## config.mk

```make
export PLATFORM = ihp-sg13g2
export DESIGN_NAME = io_input_debounce_reg_flat
export DESIGN_NICKNAME = d
export VERILOG_FILES = /design/src/rtl/io_input_debounce_reg_if.sv /design/src/rtl/io_input_debounce_reg.sv /design/src/flat_wrapper.sv
export SDC_FILE = /design/constraint.sdc
export NUM_CORES = 1
export LEC_CHECK = 0
export ABC_AREA = 1
export BUFFER_PORTS_ARGS = -buffer_cell sg13g2_buf_2
export CAP_MARGIN = 20
export CORE_MARGIN = 20
export CORE_UTILIZATION = 59
export DETAILED_ROUTE_END_ITERATION = 12
export GPL_ROUTABILITY_DRIVEN = 0
export GPL_TIMING_DRIVEN = 1
export PLACE_DENSITY = 0.8
export SYNTH_ARGS = -nofsm -noshare
export SYNTH_HDL_FRONTEND = slang
export SYNTH_SLANG_ARGS = --single-unit
export TNS_END_PERCENT = 100
```

## constraint.sdc

```tcl
create_clock -name io_clk -period 2.9 [get_ports io_clk]
set_clock_uncertainty 0.05 [all_clocks]
set_input_delay 0.29 -clock io_clk [delete_from_list [all_inputs] [get_ports io_clk]]
set_output_delay 0.29 -clock io_clk [all_outputs]
set_load 0.005 [all_outputs]
```

## src/rtl/io_input_debounce_reg_if.sv

```systemverilog
// Purpose: CPU-side read bus of the I/O input stage (address, read strobe, read data).
// Latency: read data is combinational from the addressed register.
// Backpressure: none; the stage always answers in the same cycle.
//
// Signals:
//   addr            CPU byte address (only addr[7:2] is decoded by the slave)
//   read_io_enable  CPU read strobe for I/O space (gates read-to-clear only)
//   io_read_data    read data for the addressed register
interface io_input_debounce_reg_if;
    logic [31:0] addr;
    logic        read_io_enable;
    logic [31:0] io_read_data;

    modport master (
        output addr,
        output read_io_enable,
        input  io_read_data
    );

    modport slave (
        input  addr,
        input  read_io_enable,
        output io_read_data
    );
endinterface

```

## src/rtl/io_input_debounce_reg.sv

```systemverilog
// Purpose: synchronise + debounce 8 switches and 4 active-low keys; memory-mapped status, sticky key events, tick counter.
// Latency: a steady raw change reaches in_port/key_pressed DEB_CYCLES+2 edges after first sampled; reads are combinational.
// Backpressure: none; reads are always accepted, a read of the event register clears it on the same edge.
//
// Ports:
//   io_clk       I/O clock, all state on the rising edge
//   clrn         asynchronous active-low reset
//   bus          CPU read bus (slave): addr, read_io_enable in; io_read_data out
//   sw_raw       raw switch levels, asynchronous
//   key_raw_n    raw push keys, active-low, asynchronous
//   in_port      debounced switch byte
//   key_pressed  debounced key levels, active-high
//   key_event    sticky press-event flags (cleared by reading 0x88)
module io_input_debounce_reg #(
    parameter int DEB_CYCLES = 500000,
    parameter int CNT_W      = 20
) (
    input  logic                    io_clk,
    input  logic                    clrn,
    io_input_debounce_reg_if.slave  bus,
    input  logic [7:0]              sw_raw,
    input  logic [3:0]              key_raw_n,
    output logic [7:0]              in_port,
    output logic [3:0]              key_pressed,
    output logic [3:0]              key_event
);

    // Switches occupy bits [7:0], keys bits [11:8] of one shared debounce lane.
    localparam int              NB       = 12;
    // Switches rest at 0; keys rest at released (raw 1) so no event fires at reset exit.
    localparam logic [NB-1:0]   RST_LVL  = {4'hF, 8'h00};
    localparam logic [CNT_W-1:0] DEB_LAST = CNT_W'(DEB_CYCLES - 1);

    localparam logic [5:0] REG_SW   = 6'b100000;
    localparam logic [5:0] REG_KEY  = 6'b100001;
    localparam logic [5:0] REG_EVT  = 6'b100010;
    localparam logic [5:0] REG_TICK = 6'b100011;

    logic [NB-1:0]    raw;
    logic [NB-1:0]    s1;
    logic [NB-1:0]    s2;
    logic [NB-1:0]    deb;
    logic [NB-1:0]    deb_nxt;
    logic [CNT_W-1:0] cnt     [NB];
    logic [CNT_W-1:0] cnt_nxt [NB];
    logic [3:0]       press;
    logic             rd_clr;
    logic [31:0]      tick;
    logic [5:0]       reg_sel;
    logic             unused_addr;

    assign raw     = {key_raw_n, sw_raw};
    assign reg_sel = bus.addr[7:2];

    // Only addr[7:2] selects a register; the remaining bits are don't-care.
    assign unused_addr = ^{bus.addr[31:8], bus.addr[1:0]};

    // Two-flop synchroniser; only s2 is trusted downstream.
    always_ff @(posedge io_clk or negedge clrn) begin
        if (!clrn) begin
            s1 <= RST_LVL;
            s2 <= RST_LVL;
        end else begin
            s1 <= raw;
            s2 <= s1;
        end
    end

    // Per-bit debounce: the counter measures how long s2 has disagreed with
    // the accepted level; any agreement restarts it, so short bounces never win.
    always_comb begin
        deb_nxt = deb;
        for (int i = 0; i < NB; i++) begin
            cnt_nxt[i] = '0;
            if (s2[i] != deb[i]) begin
                if (cnt[i] == DEB_LAST) begin
                    deb_nxt[i] = s2[i];
                end else begin
                    cnt_nxt[i] = cnt[i] + 1'b1;
                end
            end
        end
    end

    always_ff @(posedge io_clk or negedge clrn) begin
        if (!clrn) begin
            deb <= RST_LVL;
            for (int i = 0; i < NB; i++) begin
                cnt[i] <= '0;
            end
        end else begin
            deb <= deb_nxt;
            for (int i = 0; i < NB; i++) begin
                cnt[i] <= cnt_nxt[i];
            end
        end
    end

    // Debounced key goes released (1) -> pressed (0) on this edge.
    assign press  = deb[11:8] & ~deb_nxt[11:8];
    assign rd_clr = bus.read_io_enable && (reg_sel == REG_EVT);

    // Set beats clear: a press landing on the clearing edge survives.
    always_ff @(posedge io_clk or negedge clrn) begin
        if (!clrn) begin
            key_event <= '0;
        end else begin
            key_event <= (rd_clr ? 4'b0000 : key_event) | press;
        end
    end

    always_ff @(posedge io_clk or negedge clrn) begin
        if (!clrn) begin
            tick <= '0;
        end else begin
            tick <= tick + 32'd1;
        end
    end

    assign in_port     = deb[7:0];
    assign key_pressed = ~deb[11:8];

    always_comb begin
        bus.io_read_data = '0;
        case (reg_sel)
            REG_SW:   bus.io_read_data = {24'b0, in_port};
            REG_KEY:  bus.io_read_data = {28'b0, key_pressed};
            REG_EVT:  bus.io_read_data = {28'b0, key_event};
            REG_TICK: bus.io_read_data = tick;
            default:  bus.io_read_data = '0;
        endcase
    end

endmodule

```

## src/flat_wrapper.sv

```systemverilog
// flat-port wrapper written by rule: the top's interface ports become plain ports
module io_input_debounce_reg_flat 
#(
    parameter int DEB_CYCLES = 500000,
    parameter int CNT_W      = 20
)
  (io_clk, clrn, sw_raw, key_raw_n, in_port, key_pressed, key_event, bus_addr, bus_read_io_enable, bus_io_read_data);
  io_input_debounce_reg_if bus_i ();
  input  logic io_clk;
  input  logic clrn;
  input  logic [7:0] sw_raw;
  input  logic [3:0] key_raw_n;
  output logic [7:0] in_port;
  output logic [3:0] key_pressed;
  output logic [3:0] key_event;
  input wire logic [$bits(bus_i.addr)-1:0] bus_addr;
  input wire logic [$bits(bus_i.read_io_enable)-1:0] bus_read_io_enable;
  output wire logic [$bits(bus_i.io_read_data)-1:0] bus_io_read_data;
  assign bus_i.addr = bus_addr;
  assign bus_i.read_io_enable = bus_read_io_enable;
  assign bus_io_read_data = bus_i.io_read_data;
  io_input_debounce_reg #(.DEB_CYCLES(DEB_CYCLES), .CNT_W(CNT_W)) u_core (.io_clk(io_clk), .clrn(clrn), .bus(bus_i), .sw_raw(sw_raw), .key_raw_n(key_raw_n), .in_port(in_port), .key_pressed(key_pressed), .key_event(key_event));
endmodule
```

======== Word-level counts from Yosys, hierarchy flattened ========
Cells that the tools add are included.
storage, ports and cells
  flip-flop bits (word level) ............. 312
  logic and storage cells ................. 113
operators by class
  add/sub/neg operators ................... 13
  equal/unequal tests ..................... 28
  multiplexer cells ....................... 34
  bitwise gates (word level) .............. 4
  reductions and logical operators ........ 9
operators with widths
  kind                   count
  $mux 20                24
  $add 20x1->20 const B  12
  $eq 20x19->1 const B   12
  $pmux 32 s4            1
  $add 32x1->32 const B  1
  $eq 6x6->1 const B     4
  $reduce_and 2->1       8
  $ne 1x1->1             12
  $mux 1                 8
  $not 4->4              2
  $and 4x4->4            1
  $mux 4                 1
  $or 4x4->4             1
  $logic_and 1x1->1      1

======== Logic depth before layout (Yosys ltp) ========
Gate-level depths: netlist of run 1.
  depth in word-level cells ............... 6
  depth in mapped cells ................... 29

======== Least setup slack after synthesis of run 1 ========
OpenSTA, ideal clock, no wires.
  kind .................................... register to register
  from .................................... register u_core.tick[0]
  to ...................................... register u_core.tick[31]
  library setup time ...................... 0.119 ns
  arrival time ............................ 1.960 ns
  required time ........................... 2.731 ns
  setup slack ............................. 0.770 ns
  cell stages (with the launch flop) ...... 14
  buffers on the path ..................... 0
  period minus slack after synthesis ...... 2.130 ns
  cell sequence ........................... dfrbpq_1 nand3_1 nor3_2 nand4_1 nor3_2 nand4_1 nor3_2 nand4_1 nor3_2 nand4_1 nor3_2 nand4_1 nand2_1 nand2_1
between the ends
  longest elaborated chain between the ends .. 1
ends and longest elaborated chain
  element                   RTL line                      RTL
  start: declaration        io_input_debounce_reg.sv:48   logic [31:0] tick;
  start signal: assignment  io_input_debounce_reg.sv:116  tick <= tick + 32'd1;
  $add 32x1->32             io_input_debounce_reg.sv:116
No other way between the ends.
A chain may end at the register's enable or synchronous reset.

======== Final worst setup path of run 1 ========
Same ends and word-level chain as after synthesis.

==> results.yml, run 1 <==
synthesis:
  synth.area.top_cells: "dfrbpq_1 (60%), nor2_1 (8.7%), nor3_1 (8.6%), nand2_1 (5.6%), inv_1 (5.5%)"
  synth.ff_latch_count: 312
  yosysTopAreaCell: "dfrbpq_1"
  yosysSeqAreaShare: 0.604
  netlist_top_cells_count: "dfrbpq_1 (312), nor2_1 (304), inv_1 (257)"
  syn_area_mm2: 0.0253
  syn-mean-instance-area_um2: 16.1
  synth_top_flop_cell: "dfrbpq_1"
  synth.distinct_cells: 27
  yosysMostFrequentCell: "dfrbpq_1"
  netlist.area_leader.share: 0.604
  syn_nets: 1614
  syn_inst: 1567
  yosysWarnings: 1
clock_network:
  root_buffer: "buf_8"
  clk_latency_ns: 0.30
  htree_levels: 3
  clk_path_buf_depth: 3
  cts_tree: "built"
  clk_pin_slew_ns: 0.02
  cts.sinks: 312
  cts_buffers: 48
worst_setup_path:
  critical_path_class: "reg2reg"
  start_kind: "register"
  cp_max_fo: 5
  required_ns: 3.03
  cp-end-kind: "register"
  critical_path_arrival_ns: 2.71
timing:
  hold_viol_final: 0
  worstMarginPinSlew_ns: 0.554
  max_slew_margin: 0.779
  slew_violations: 0
  fin_tns_setup_ns: 0
  max_freq_mhz: 387
  setup_viol: 0
  drv_fanout: 0
  fin_crit_ns: 2.58
  fin_ws_ns: 0.318
  fin_crit_sh: 0.890
  rsz0062_at_grt: "false"
global_routing:
  first_global_vias: 10700
  antenna_found_initial: 0
  grt_max_degree: 9
  grt_pass1_wl_um: 64300
  gr-total-overflow: 0
  gr-usage-all-layers: 0.0843
cells_and_area:
  antenna_cells: 0
  syn2layout_area_growth_pct: 12.4
  finalNetCount: 1789
  drive_above_1_share: 0.0942
run:
  max_cap_viol_count: 0
die:
  well_tap_count: 0
  die_area_mm2: 0.0611
  io_pins: 95
  die_w_um: 247
  fp-row-count: 54
  coreArea_mm2: 0.0422
  die_h_um: 247
  start_util: 0.599
placed_design:
  pre_cts_slack_ns: 0.246
  detailed_place_hpwl_um: 29000
  io_buffers: 68
power:
  powerDensity_mw_per_mm2: 333
  p_leak_nw: 1030
  vdd_drop_max_mv: 5.94
status:
  status: "finished, final reports clean"
detailed_routing:
  ant_nets: 0
  wl_um: 38900
  vias: 10600
  viasPerCell: 6.06
  wl_per_cell_um: 22.3
  first_pass_iters: 5
  initialDrtViolationCount: 551
  drc: 0
min_path:
  min_path_type: "in2reg"
## worst max-delay path: stages (launching register included)
cell and delay (ns):
dfrbpq_1 0.24, nand2_1 0.13, nor3_1 0.15, nand4_1 0.22, nor3_1 0.18, nand4_1 0.13, nor3_1 0.14, nand4_1 0.19
nor3_2 0.18, nand3_1 0.18, nor3_1 0.12, nand3_1 0.17, nor3_1 0.22, nand3_1 0.11, nand2_1 0.06
## metrics by stage
step / total power [mW] / hold WS [ns] / area (um2) / std cells / utilization
2_1_floorplan: 6.00 / 0.134 / 25300 / 1567 / -
3_3_place_gp: 6.10 / 0.135 / 26300 / 1681 / 0.622
3_5_place_dp: 6.11 / 0.134 / 26300 / 1681 / 0.622
4_1_cts: 9.50 / 0.000774 / 28300 / 1731 / 0.670
5_1_grt: 9.66 / 0.00663 / 28400 / 1741 / 0.674
6_report: 9.47 / 0.0433 / 28400 / 1741 / 0.674
## cells by family after synthesis
family | Yosys count | share of synthesized area
and+or+nand+nor | 888 | 0.292
DFF | 312 | 0.604
buffers and inverters | 282 | 0.0625
AOI/OAI and AO/OA | 42 | 0.0155
xor gates and xnor gates | 35 | 0.0201
muxes | 8 | 0.00574
## report_power, final
group	switching [mW]	internal (mW)
registers	0.0219	5.87
logic	0.118	0.0523
clock network	1.18	2.22
total	1.32	8.15
## routing by layer
metal | vias to the layer above | GRT usage | part of all wire | wire length (um)
Metal1 | 5581 | - | - | -
Metal2 | 4787 | 0.219 | 0.57 | 22100
Metal3 | 181 | 0.127 | 0.41 | 15800
Metal4 | 7 | 0.00221 | 0.025 | 960
Metal5 | - | 0 | 0.00057 | 22
## layout by cell type, fill, tap and decap left out, drive strengths merged, types with 4 or more instances in the layout
master,netlist,layout
and2,4,4
nor3,244,244
dfrbpq,312,312
nor4,32,32
inv,260,260
xnor2,21,21
nand3,22,22
nand2,200,200
nand4,26,26
o21ai,21,21
buf,22,188
nor2b,26,26
dlygate4sd3,0,8
a21oi,14,14
mux2,8,8
xor2,14,14
nor2,327,327
a22oi,7,7
## layout make-up
type,count,area [um2]
clock buffers,49,2030
fillers,1917,13800
inverters,260,1420
multi-input cells,973,8450
flip-flops and latches,312,15300
repair buffers,147,1270
## sequential cells by signal (all words and copies together) (netlist names)
signal and flops:
u_core.cnt 240, u_core.deb 12, u_core.key_event 4, u_core.s1 12
u_core.s2 12, u_core.tick 32
## final timing paths
path / start / endpoint / slack (ns) / cells after the start
setup / recovery: u_core.tick[0] / u_core.tick[31] / 0.32 / 14
hold / removal: key_raw_n[3] / u_core.s1[11] / 0.04 / 2
setup reg to reg: u_core.tick[0] / u_core.tick[31] / 0.32 / 14
hold reg to reg: u_core.s1[11] / u_core.s2[11] / 0.14 / 0
max in group asynchronous: clrn / u_core.cnt[80] / 1.71 / 5
min in group asynchronous: clrn / u_core.s1[10] / 0.17 / 1
## timing repair
action | 4_1_cts | 5_1_grt
setup endpoints to repair | 0 | 4
hold endpoints to repair | 1 | 7
gates resized for setup | 0 | 1
hold buffers | 1 | 7
setup buffers | 0 | 3
Note: power is estimated with default switching activity, not from simulation.
==> inputs of run 2 (changes only) <==
CORE_MARGIN = 24   (was 20)
CTS_CLUSTER_SIZE = 4   (was not set)
==> results.yml, run 2 (synthesized netlist as in run 1, its figures left out) <==
worst_setup_path:
  cp_max_fo: 5
  start_kind: "register"
  reg2reg_from: "u_core.tick[0]"
  cp-end-kind: "register"
  worstPathCellList: "nand2_1 > nor3_1 > nand4_1 > buf_2 > nor3_1 > nand4_1 > nor3_1 > nand4_1 > nor3_2 > nand3_1 > nor3_1 > nand3_1 > inv_1 > nand2_1 > nor2_1 > nor2_1 > nor2_1"
  critPathTopFamily: "simple AND/OR/NAND/NOR gates"
  required_ns: 3.12
  cp_common_cell: "nor3_1"
  cpPeakStageDelay_ns: 0.23
  cp_num_buf_inv: 2
  reg2regPathDepth: 17
  critical_path_arrival_ns: 2.87
  startpoint: "u_core.tick[0]"
  cp_slowest_cell: "dfrbpq_1"
  critical_path_class: "reg2reg"
  cp.depth: 17
global_routing:
  grt_pass1_wl_um: 70100
  grt_max_degree: 17
  gr-usage-all-layers: 0.0884
  antenna_found_initial: 0
  gr-total-overflow: 0
  first_global_vias: 11100
detailed_routing:
  wl_per_cell_um: 24.3
  ant_nets: 0
  metal3_length_um: 17100
  vias: 11200
  initialDrtViolationCount: 665
  drt-metal2-wl_um: 24500
  drc: 0
  wl_metal4_um: 2030
  wl_um: 43600
  first_pass_iters: 5
  viasPerCell: 6.24
die:
  fp-row-count: 54
  die_w_um: 255
  coreArea_mm2: 0.0422
  start_util: 0.599
  io_pins: 95
  die_h_um: 255
  well_tap_count: 0
  die_area_mm2: 0.0651
clock_network:
  root_buffer: "buf_8"
  cts_buffers: 95
  cts_tree: "built"
  clk_pin_slew_ns: 0.02
  cts.sinks: 312
  htree_levels: 4
  clk_latency_ns: 0.40
  clk_path_buf_depth: 3
cells_and_area:
  top_regs: "u_core.cnt (240), u_core.tick (32)"
  fin_area_mm2: 0.0309
  layout_common_cells: "dfrbpq_1 (312), nor2_1 (304), inv_1 (257)"
  final_common_cell: "dfrbpq_1"
  largest_register_ff_count: 240
  syn2layout_area_growth_pct: 22.1
  antenna_cells: 0
  fillers: 1649
  finalNetCount: 1844
  drive_above_1_share: 0.121
  top_register: "u_core.cnt"
timing:
  fin_tns_setup_ns: 0
  fin_crit_sh: 0.914
  worstMarginPinSlew_ns: 0.564
  max_freq_mhz: 377
  slew_violations: 0
  setup_viol: 0
  fin_ws_ns: 0.249
  drv_fanout: 1
  fin_crit_ns: 2.65
  max_slew_margin: 0.775
  hold_viol_final: 0
placed_design:
  detailed_place_hpwl_um: 29500
  io_buffers: 68
  pre_cts_slack_ns: 0.219
  placed_area_mm2: 0.0263
run:
  max_cap_viol_count: 0
power:
  p_comb_frac: 0.014
  p_int_mw: 10.7
  switching_share: 0.147
  powerDensity_mw_per_mm2: 408
  finalPower_mw: 12.6
  p_leak_nw: 969
  switchingPower_mw: 1.85
  vdd_drop_max_mv: 9.23
  clockPowerShare: 0.517
  seq_power_share: 0.469
status:
  status: "finished with violations"
  violations: "fanout limit"
min_path:
  min_path_type: "in2async"
==> run 2: changes by cell type in the layout (fill, tap and decap cells not counted), sizes merged <==
cell	change
buf	+52
dlygate4sd3	+4
==> run 2: power by group through the flow <==
stage	Clock, mW	Combinational (mW)	Sequential, mW
after floorplan	0	0.0571	5.94
after global placement	0	0.161	5.94
after detailed placement	0	0.166	5.94
after CTS	6.54	0.180	5.91
after global routing	6.72	0.199	5.91
final	6.51	0.178	5.91
==> run 2: layout make-up <==
type	instances	area [um2]	area share
inverters	260	1420	0.0460
multi-input cells	973	8450	0.274
clock buffers	97	4380	0.142
repair buffers	155	1370	0.0443
flip-flops and latches	312	15300	0.495
==> run 2: metal layers <==
layer	share of wire	global-route usage	vias to the layer above
Metal2	0.56	0.235	5173
Metal4	0.047	0.00546	2
Metal1	-	-	5723
Metal5	0.000092	0	-
Metal3	0.39	0.125	323
==> run 2: path summary, 6_finish.rpt <==
kind,end,slack (ns)
setup / recovery,u_core.tick[29],0.25
hold / removal,u_core.cnt[131],0.11
setup reg to reg,u_core.tick[29],0.25
hold reg to reg,u_core.s2[11],0.14
max in group asynchronous,u_core.cnt[48],1.75
min in group io_clk,u_core.key_event[3],0.13
==> run 2: what timing repair did <==
item | in CTS | in global routing
hold buffers | 12 | 0
setup buffers | 0 | 7
endpoints found under the hold margin | 12 | 0
setup endpoints to repair | 0 | 6
resized for setup | 0 | 2
==> run 2: metrics by stage <==
| stage | instances | util | hold slack, ns |
|---|---|---|---|
| floorplan | 1567 | - | 0.134 |
| global placement | 1681 | 0.622 | 0.134 |
| detailed placement | 1681 | 0.622 | 0.134 |
| CTS | 1790 | 0.730 | 0.0849 |
| global route | 1797 | 0.732 | 0.105 |
| finish | 1797 | 0.732 | 0.113 |
==> inputs of run 3 (changes only) <==
CORE_ASPECT_RATIO = 2   (was not set)
CORE_UTILIZATION = 35   (was 59)
CTS_CLUSTER_DIAMETER = 80   (was not set)
PLACE_DENSITY = 0.51   (was 0.8)
==> results.yml, run 3 (synthesized netlist as in run 1, its figures left out) <==
status:
  status: "finished with violations"
  violations: "fanout limit"
detailed_routing:
  vias: 10600
  wl_per_cell_um: 23.4
  drc: 0
  viasPerCell: 5.88
  first_pass_iters: 5
  ant_nets: 0
  wl_um: 42000
  initialDrtViolationCount: 486
cells_and_area:
  largest_register_ff_count: 240
  syn2layout_area_growth_pct: 22.3
  top_regs: "u_core.cnt (240), u_core.tick (32)"
  fillers: 4254
  fin_cells: 1797
  final_core_util: 0.435
  top_register: "u_core.cnt"
  finalNetCount: 1844
  drive_above_1_share: 0.122
  layout_common_cells: "dfrbpq_1 (312), nor2_1 (304), inv_1 (257)"
  antenna_cells: 0
  final_common_cell: "dfrbpq_1"
power:
  powerDensity_mw_per_mm2: 409
  vdd_drop_max_mv: 6.86
  p_leak_nw: 2700
die:
  die_h_um: 428
  die_area_mm2: 0.102
  fp-row-count: 99
  start_util: 0.356
  io_pins: 95
  die_w_um: 238
  well_tap_count: 0
  coreArea_mm2: 0.0711
global_routing:
  antenna_found_initial: 0
  top_usage_layer: "Metal2"
  gr-total-overflow: 0
  first_global_vias: 10800
  grtUsagemetal3: 0.0756
  grt_max_degree: 17
  gr-usage-all-layers: 0.0560
  grtUsagemetal2: 0.157
  use_metal4: 0.000677
  grt_pass1_wl_um: 68900
clock_network:
  htree_levels: 4
  cts.sinks: 312
  clk_latency_ns: 0.33
  root_buffer: "buf_16"
  clk_path_buf_depth: 3
  cts_buffers: 95
  clk_pin_slew_ns: 0.02
  cts_tree: "built"
min_path:
  min_path_type: "reg2reg"
  whs_path_depth: 0
worst_setup_path:
  cp_max_fo: 5
  start_kind: "register"
  cp-end-kind: "register"
  reg2regPathDepth: 14
  required_ns: 3.06
  critical_path_arrival_ns: 2.71
  critical_path_class: "reg2reg"
timing:
  hold_viol_final: 0
  fin_crit_ns: 2.55
  max_freq_mhz: 392
  setup_viol: 0
  drv_fanout: 1
  rsz0062_at_grt: "true"
  max_slew_margin: 0.818
  fin_crit_sh: 0.880
  slew_violations: 0
  worstMarginPinSlew_ns: 0.457
placed_design:
  detailed_place_hpwl_um: 31700
  io_buffers: 68
  dpl.cell_count: 1681
run:
  max_cap_viol_count: 0
-- run 3: cell types whose count changed in the layout (fill, tap and decap cells not counted) --
cell / previous run / this run
buf_16: 96 / 97
buf_8: 1 / 0
nor3_1: 237 / 236
nor3_2: 7 / 8
-- run 3: cell type report --
type / instances / area, um2 / share of cell area
flip-flops and latches: 312 / 15300 / 0.494
multi-input cells: 973 / 8460 / 0.273
clock buffers: 97 / 4400 / 0.142
inverters: 260 / 1420 / 0.0459
repair buffers: 155 / 1370 / 0.0443
-- run 3: repair_timing --
action                                  in CTS  in global routing
gates resized for setup                      0                  3
setup buffers                                0                  7
endpoints found under the hold margin       12                  0
endpoints found under the setup margin       0                  6
hold buffers                                12                  0
-- run 3: per-layer routing --
metal,vias to the layer above,wire length (um),part of all wire
Metal1,5747,-,-
Metal3,93,15800,0.38
Metal2,4723,25700,0.61
Metal4,0,465,0.011
Metal5,-,0,0
-- run 3: power breakdown --
part           internal, mW  switching [mW]
clock                  4.83            1.73
sequential             5.88          0.0216
combinational        0.0554           0.121
-- run 3: through the flow --
stage          power, mW  worst slack (ns)  cell area [um2]  hold WS, ns  TNS (ns)
2_1_floorplan       6.00             0.770            25300        0.134         0
3_3_place_gp        6.11            0.0561            26300        0.135         0
5_1_grt             13.0           -0.0306            30900        0.103   -0.0306
3_5_place_dp        6.11            0.0556            26300        0.136         0
4_1_cts             12.7            0.0518            30900        0.136         0
6_report            12.6             0.348            30900        0.140         0
-- run 3: worst max-delay path, cell delays in order (launching register included) --
cell,delay [ns]
dfrbpq_1,0.23
nand3_1,0.17
nor3_2,0.23
nand4_1,0.26
nor3_2,0.19
nand4_1,0.19
nor3_2,0.16
nand4_1,0.24
nor3_2,0.15
nand4_1,0.14
buf_2,0.11
nor3_2,0.12
nand4_1,0.11
nand2_1,0.06
nand2_1,0.04
-- run 3: final timing paths --
path	endpoint	start	slack, ns
max	u_core.tick[31]	u_core.tick[0]	0.35
min	u_core.s2[10]	u_core.s1[10]	0.14
max reg2reg	u_core.tick[31]	u_core.tick[0]	0.35
min reg2reg	u_core.s2[10]	u_core.s1[10]	0.14
max in group asynchronous	u_core.cnt[96]	clrn	1.73
min in group asynchronous	u_core.cnt[232]	clrn	0.20
